===== config.mk =====
export PLATFORM = ihp-sg13g2
export DESIGN_NAME = ttw_mem_bridge_flat
export DESIGN_NICKNAME = d
export VERILOG_FILES = /design/src/rtl/ttw_mem_bridge_if.sv /design/src/rtl/ttw_mem_bridge.sv /design/src/flat_wrapper.sv
export SDC_FILE = /design/constraint.sdc
export NUM_CORES = 2
export LEC_CHECK = 0
export BUFFER_PORTS_ARGS = -buffer_cell sg13g2_buf_2
export CAP_MARGIN = 10
export CORE_AREA = 22 22 902 686
export CTS_BUF_LIST = sg13g2_buf_8
export CTS_CLUSTER_DIAMETER = 150
export CTS_CLUSTER_SIZE = 8
export DETAILED_ROUTE_END_ITERATION = 8
export DIE_AREA = 0 0 924 708
export PLACE_DENSITY_LB_ADDON = 0.05
export SKIP_CTS_REPAIR_TIMING = 1
export SLEW_MARGIN = 20
export SYNTH_ARGS = -nofsm -noshare
export SYNTH_HDL_FRONTEND = slang
export SYNTH_SLANG_ARGS = --single-unit

===== constraint.sdc =====
create_clock -name clock -period 1.4 [get_ports clock]
set_clock_uncertainty 0.05 [all_clocks]
set_input_delay 0.42 -clock clock [delete_from_list [all_inputs] [get_ports clock]]
set_output_delay 0.42 -clock clock [all_outputs]
set_load 0.03 [all_outputs]

===== src/rtl/ttw_mem_bridge_if.sv =====
// Walker request/response and downstream memory request/response signals of ttw_mem_bridge.
// The slave modport is the bridge's view; master is the surrounding environment.
interface ttw_mem_bridge_if #(
    parameter int unsigned IDX_W  = 4,
    parameter int unsigned MCN_W  = 58,
    parameter int unsigned DATA_W = 512,
    parameter int unsigned TAG_W  = 2
);
    logic              mem_req_i_valid;
    logic              mem_req_i_ready;
    logic [IDX_W-1:0]  mem_req_i_bits_idx;
    logic [MCN_W-1:0]  mem_req_i_bits_mcn;
    logic              mem_res_o_valid;
    logic              mem_res_o_ready;
    logic [IDX_W-1:0]  mem_res_o_bits_idx;
    logic [DATA_W-1:0] mem_res_o_bits_data;
    logic              mrq_o_valid;
    logic              mrq_o_ready;
    logic [MCN_W+5:0]  mrq_o_bits_addr;
    logic [TAG_W-1:0]  mrq_o_bits_tag;
    logic              mrs_i_valid;
    logic [TAG_W-1:0]  mrs_i_bits_tag;
    logic [DATA_W-1:0] mrs_i_bits_data;

    modport slave (
        input  mem_req_i_valid, mem_req_i_bits_idx, mem_req_i_bits_mcn,
        output mem_req_i_ready,
        output mem_res_o_valid, mem_res_o_bits_idx, mem_res_o_bits_data,
        input  mem_res_o_ready,
        output mrq_o_valid, mrq_o_bits_addr, mrq_o_bits_tag,
        input  mrq_o_ready,
        input  mrs_i_valid, mrs_i_bits_tag, mrs_i_bits_data
    );

    modport master (
        output mem_req_i_valid, mem_req_i_bits_idx, mem_req_i_bits_mcn,
        input  mem_req_i_ready,
        input  mem_res_o_valid, mem_res_o_bits_idx, mem_res_o_bits_data,
        output mem_res_o_ready,
        input  mrq_o_valid, mrq_o_bits_addr, mrq_o_bits_tag,
        output mrq_o_ready,
        output mrs_i_valid, mrs_i_bits_tag, mrs_i_bits_data
    );
endinterface


===== src/rtl/ttw_mem_bridge.sv =====
// Table-walker to memory bridge: tags line reads with a reserved slot, buffers
// out-of-order responses and returns them to the walker in arrival order.
module ttw_mem_bridge #(
    parameter int unsigned IDX_W  = 4,
    parameter int unsigned MCN_W  = 58,
    parameter int unsigned DATA_W = 512,
    parameter int unsigned DEPTH  = 4
) (
    input  logic            clock,
    input  logic            reset,
    ttw_mem_bridge_if.slave bus,
    output logic            busy_o,
    output logic            err_o
);
    localparam int unsigned TAG_W = $clog2(DEPTH);

    typedef enum logic [1:0] {SlotFree, SlotPend, SlotDone} slot_e;

    slot_e             slot_q [DEPTH];
    slot_e             slot_d [DEPTH];
    logic [IDX_W-1:0]  idx_q  [DEPTH];
    logic [DATA_W-1:0] data_q [DEPTH];
    logic [TAG_W-1:0]  fifo_q [DEPTH];
    logic [TAG_W:0]    rd_ptr_q, wr_ptr_q;
    logic              mrq_valid_q;
    logic [MCN_W+5:0]  mrq_addr_q;
    logic [TAG_W-1:0]  mrq_tag_q;
    logic              err_q;

    logic              any_free, all_free, accept, hit, pop, fifo_empty;
    logic [TAG_W-1:0]  free_tag, head;

    // Descending scan so the lowest-numbered free slot wins.
    always_comb begin
        any_free = 1'b0;
        all_free = 1'b1;
        free_tag = '0;
        for (int i = DEPTH - 1; i >= 0; i--) begin
            if (slot_q[i] == SlotFree) begin
                any_free = 1'b1;
                free_tag = TAG_W'(i);
            end else begin
                all_free = 1'b0;
            end
        end
    end

    assign fifo_empty = (rd_ptr_q == wr_ptr_q);
    assign head       = fifo_q[rd_ptr_q[TAG_W-1:0]];
    assign accept     = bus.mem_req_i_valid && bus.mem_req_i_ready;
    assign hit        = bus.mrs_i_valid && (slot_q[bus.mrs_i_bits_tag] == SlotPend);
    assign pop        = !fifo_empty && bus.mem_res_o_ready;

    assign bus.mem_req_i_ready     = !reset && any_free && (!mrq_valid_q || bus.mrq_o_ready);
    assign bus.mem_res_o_valid     = !fifo_empty;
    assign bus.mem_res_o_bits_idx  = idx_q[head];
    assign bus.mem_res_o_bits_data = data_q[head];
    assign bus.mrq_o_valid         = mrq_valid_q;
    assign bus.mrq_o_bits_addr     = mrq_addr_q;
    assign bus.mrq_o_bits_tag      = mrq_tag_q;
    assign busy_o                  = !all_free || mrq_valid_q;
    assign err_o                   = err_q;

    // Accept targets a FREE slot, a hit a PEND slot, a pop a DONE slot: never the same one.
    always_comb begin
        slot_d = slot_q;
        if (accept) slot_d[free_tag] = SlotPend;
        if (hit)    slot_d[bus.mrs_i_bits_tag] = SlotDone;
        if (pop)    slot_d[head] = SlotFree;
    end

    always_ff @(posedge clock) begin
        if (reset) begin
            for (int i = 0; i < DEPTH; i++) slot_q[i] <= SlotFree;
            rd_ptr_q    <= '0;
            wr_ptr_q    <= '0;
            mrq_valid_q <= 1'b0;
            mrq_addr_q  <= '0;
            mrq_tag_q   <= '0;
            err_q       <= 1'b0;
        end else begin
            slot_q <= slot_d;
            if (hit) wr_ptr_q <= wr_ptr_q + 1'b1;
            if (pop) rd_ptr_q <= rd_ptr_q + 1'b1;
            if (accept) begin
                mrq_valid_q <= 1'b1;
                mrq_addr_q  <= {bus.mem_req_i_bits_mcn, 6'b0};
                mrq_tag_q   <= free_tag;
            end else if (bus.mrq_o_ready) begin
                mrq_valid_q <= 1'b0;
            end
            if (bus.mrs_i_valid && !hit) err_q <= 1'b1;
        end
    end

    // Payload storage needs no reset: slot state and FIFO pointers gate every read.
    always_ff @(posedge clock) begin
        if (accept) idx_q[free_tag] <= bus.mem_req_i_bits_idx;
        if (hit) begin
            data_q[bus.mrs_i_bits_tag]      <= bus.mrs_i_bits_data;
            fifo_q[wr_ptr_q[TAG_W-1:0]] <= bus.mrs_i_bits_tag;
        end
    end
endmodule


===== src/flat_wrapper.sv =====
// flat-port wrapper written by rule: the top's interface ports become plain ports
module ttw_mem_bridge_flat 
#(
    parameter int unsigned IDX_W  = 4,
    parameter int unsigned MCN_W  = 58,
    parameter int unsigned DATA_W = 512,
    parameter int unsigned DEPTH  = 4
)
  (clock, reset, busy_o, err_o, bus_mem_req_i_valid, bus_mem_req_i_bits_idx, bus_mem_req_i_bits_mcn, bus_mem_req_i_ready, bus_mem_res_o_valid, bus_mem_res_o_bits_idx, bus_mem_res_o_bits_data, bus_mem_res_o_ready, bus_mrq_o_valid, bus_mrq_o_bits_addr, bus_mrq_o_bits_tag, bus_mrq_o_ready, bus_mrs_i_valid, bus_mrs_i_bits_tag, bus_mrs_i_bits_data);
  ttw_mem_bridge_if #(.IDX_W(IDX_W), .MCN_W(MCN_W), .DATA_W(DATA_W), .TAG_W((2))) bus_i ();
  input  logic clock;
  input  logic reset;
  output logic busy_o;
  output logic err_o;
  input wire logic [$bits(bus_i.mem_req_i_valid)-1:0] bus_mem_req_i_valid;
  input wire logic [$bits(bus_i.mem_req_i_bits_idx)-1:0] bus_mem_req_i_bits_idx;
  input wire logic [$bits(bus_i.mem_req_i_bits_mcn)-1:0] bus_mem_req_i_bits_mcn;
  output wire logic [$bits(bus_i.mem_req_i_ready)-1:0] bus_mem_req_i_ready;
  output wire logic [$bits(bus_i.mem_res_o_valid)-1:0] bus_mem_res_o_valid;
  output wire logic [$bits(bus_i.mem_res_o_bits_idx)-1:0] bus_mem_res_o_bits_idx;
  output wire logic [$bits(bus_i.mem_res_o_bits_data)-1:0] bus_mem_res_o_bits_data;
  input wire logic [$bits(bus_i.mem_res_o_ready)-1:0] bus_mem_res_o_ready;
  output wire logic [$bits(bus_i.mrq_o_valid)-1:0] bus_mrq_o_valid;
  output wire logic [$bits(bus_i.mrq_o_bits_addr)-1:0] bus_mrq_o_bits_addr;
  output wire logic [$bits(bus_i.mrq_o_bits_tag)-1:0] bus_mrq_o_bits_tag;
  input wire logic [$bits(bus_i.mrq_o_ready)-1:0] bus_mrq_o_ready;
  input wire logic [$bits(bus_i.mrs_i_valid)-1:0] bus_mrs_i_valid;
  input wire logic [$bits(bus_i.mrs_i_bits_tag)-1:0] bus_mrs_i_bits_tag;
  input wire logic [$bits(bus_i.mrs_i_bits_data)-1:0] bus_mrs_i_bits_data;
  assign bus_i.mem_req_i_valid = bus_mem_req_i_valid;
  assign bus_i.mem_req_i_bits_idx = bus_mem_req_i_bits_idx;
  assign bus_i.mem_req_i_bits_mcn = bus_mem_req_i_bits_mcn;
  assign bus_mem_req_i_ready = bus_i.mem_req_i_ready;
  assign bus_mem_res_o_valid = bus_i.mem_res_o_valid;
  assign bus_mem_res_o_bits_idx = bus_i.mem_res_o_bits_idx;
  assign bus_mem_res_o_bits_data = bus_i.mem_res_o_bits_data;
  assign bus_i.mem_res_o_ready = bus_mem_res_o_ready;
  assign bus_mrq_o_valid = bus_i.mrq_o_valid;
  assign bus_mrq_o_bits_addr = bus_i.mrq_o_bits_addr;
  assign bus_mrq_o_bits_tag = bus_i.mrq_o_bits_tag;
  assign bus_i.mrq_o_ready = bus_mrq_o_ready;
  assign bus_i.mrs_i_valid = bus_mrs_i_valid;
  assign bus_i.mrs_i_bits_tag = bus_mrs_i_bits_tag;
  assign bus_i.mrs_i_bits_data = bus_mrs_i_bits_data;
  ttw_mem_bridge #(.IDX_W(IDX_W), .MCN_W(MCN_W), .DATA_W(DATA_W), .DEPTH(DEPTH)) u_core (.clock(clock), .reset(reset), .bus(bus_i), .busy_o(busy_o), .err_o(err_o));
endmodule

==> results.toml <==
[global_routing]
grt_pass1_vias = 63600
grt_max_degree = 9
grtUsageTotal_pct = 8.03
grt_antenna_before_repair = 49
gr-total-overflow = 0
grt_pass1_wl_um = 585000

[synthesis]
yosysSeqAreaShare_pct = 60.6
ys_warn_count = 1
synthTopCellsByArea = "dfrbpq_1, mux2_1, mux4_1"
synth.avg_cell_area_um2 = 31.8
synthCells = 5461
synthDistinctLibCells = 34
synth_area_um2 = 174000
synth_top_area_share_pct = 60.6
ys_seq_elements = 2150
synth_top_area_cell = "dfrbpq_1"

[timing]
setup_viol = 562
rsz0062_at_grt = "yes"
hold_viol_final = 0
fin_crit_ns = 2.35
fin_crit_sh_pct = 168
worst_pin_slew_ns = 0.348
fanout_violations = 0
setup_slack_ns = -0.950
clock.fmax_mhz = 426
slew_viol_final = 0
maxSlewHeadroom_pct = 86.1

[detailed_routing]
routed_wl_um = 425000
num_vias = 57100
firstDrtPassIters = 5
drc = 0
drtAntennaViolNets = 0
viasPerCell = 5.60
wire_per_inst_um = 41.6
drt_iter0_markers = 1729

[outcome]
violations = "setup timing"
status = "finished with violations"

[finish]
final_common_cell = "tiehi"
final_nets = 10700
layout-drive-gt1-share_pct = 22.2
final_cells = 10200
layout_common_cells = "tiehi, dfrbpq_1, mux2_1"
stdcell_area_um2 = 231000
fin_util_pct = 39.7
areaGrowthSynthToFinish_pct = 33.1

[die]
dieArea_um2 = 654000
tap_cells = 0
die_h_um = 708
io_pins = 1169
core_um2 = 582000
placementRows = 175
die_w_um = 924
start_util_pct = 29.9

[worst_setup_path]
cp-start-kind = "flop"
cpPeakStageDelay_ns = 0.21
cp_common_cell = "buf_8"
critPathArrivalTime_ns = 1.88
critPathRequiredTime_ns = 0.93
path_class = "flop to primary output"
crit_path_top_delay_cell = "mux4_1"
critPathMaxFanout = 8
critical_path.cell_chain = "buf_8 -> mux4_1 -> buf_8 -> buf_2 -> buf_16 -> buf_8 -> buf_4 -> mux4_1 -> buf_2"
cp-end-kind = "primary output"

[cts]
cts_buffers = 342
cts_root_buffer = "buf_8"
clkSlewWorstSetupHoldPaths_ns = 0.04
ctsHtreeMaxLevel = 6
clkLatencyLatePin_ns = 0.52
cts_tree = "done"
clock-sinks = 2150
clk_path_buf_depth = 4

[placement]
dp_slack_ns = -0.621
gp_congestion = 0.537
port_buffers = 1162
hpwl_um = 335000
dp_cells = 9194
place_area_um2 = 208000

[power]
switchingPower_mw = 52.7
powerDensity_nw_per_um2 = 925
clkPwrFrac_pct = 17.6
swShare_pct = 24.6
irDropWorstVdd_uv = 19500
power_frac_comb_pct = 35.9
p_int_mw = 161
cellLeakagePower_nw = 23800
p_seq_share_pct = 46.5

[run]
maxCapViolCount = 0

[min_path]
min_path_type = "flop to flop"
sequential cells by signal, indices dropped and copies added (netlist names), named ones only:
signal,flops
u_core.data_q,2048
u_core.bus.mrq_o_bits_addr,58
u_core.idx_q,16
u_core.fifo_q,8
u_core.slot_q,8
u_core.rd_ptr_q,3
u_core.wr_ptr_q,3
u_core.bus.mrq_o_bits_tag,2
u_core.bus.mrq_o_valid,1
u_core.err_o,1
layer usage:
| layer | share of wire [%] | up-vias | global-route usage, % | routed length (µm) |
|---|---|---|---|---|
| Metal4 | 0.51 | 60 | 0.0309 | 2170 |
| Metal1 | - | 30200 | - | - |
| Metal3 | 48 | 292 | 14.5 | 206000 |
| Metal2 | 51 | 26600 | 17.9 | 216000 |
| Metal5 | 0.10 | - | 0 | 440 |
worst paths after layout:
check | from | endpoint | slack [ns] | cells after the start
worst max register to register | u_core.slot_q[5] | u_core.data_q[1][257] | -0.26 | 8
worst max-delay path | flop | bus_mem_res_o_bits_data[38] | -0.95 | 9
worst min-delay path | u_core.err_o | u_core.err_o | 0.25 | 2
worst min register to register | u_core.err_o | u_core.err_o | 0.25 | 2
metrics by stage:
stage / TNS (ns) / power [mW] / hold slack, ns
final: -443.92 / 214 / 0.251
after global routing: -717.87 / 222 / 0.00583
after CTS: -670.38 / 207 / -0.189
after detailed placement: -757.33 / 169 / 0.245
after global placement: -737.01 / 169 / 0.240
after floorplan: -91.92 / 144 / 0.248
area by class of cell:
cell class | instances | area, µm²
flip-flops and latches | 2150 | 105000
inverters | 18 | 99.8
tie cells | 2156 | 15600
clock buffers | 393 | 9270
fillers | 34000 | 351000
diodes | 9 | 49.0
multi-input cells | 2865 | 60200
repair buffers | 2619 | 40700
clock inverters | 1 | 7.26
synth_stat cells, drive strengths merged:
library cell / count
or3: 2
tiehi: 1
or2: 3
nand2: 5
xor2: 3
nor4: 14
mux4: 522
nand4: 3
buf: 426
nand3: 62
a221oi: 1
tielo: 1
inv: 18
or4: 4
nor2: 13
a21oi: 70
mux2: 2073
o21ai: 68
nor3: 7
nand2b: 6
nor2b: 6
nand3b: 2
dfrbpq: 2150
and2: 1
worst max-delay path: cells and delay by family, from the launching register on:
kind	cells	cell delay [ns]
multiplexers	2	0.36
buffers and inverters	7	0.78
flip-flops	1	0.20
power groups by stage:
stage	Combinational [mW]	Clock, mW	Sequential, mW
2_1_floorplan	44.5	0	99.1
3_3_place_gp	68.7	0	100
3_5_place_dp	68.7	0	100
4_1_cts	69.0	38.5	99.4
5_1_grt	81.1	40.9	100
6_report	76.8	37.7	99.4
logic make-up (layout without fill, tap and decap cells):
family / count (synthesis) / count (layout) / share of synthesized area, %
AOI/OAI and AO/OA: 139 / 139 / 0.729
xor gates and xnor gates: 3 / 3 / 0.0251
buffers and inverters: 444 / 3031 / 4.75
DFF: 2150 / 2150 / 60.6
muxes: 2595 / 2595 / 33.1
other: 2 / 2165 / 0.00835
and+or+nand+nor: 128 / 128 / 0.771
(Power assumes the default switching activity.)
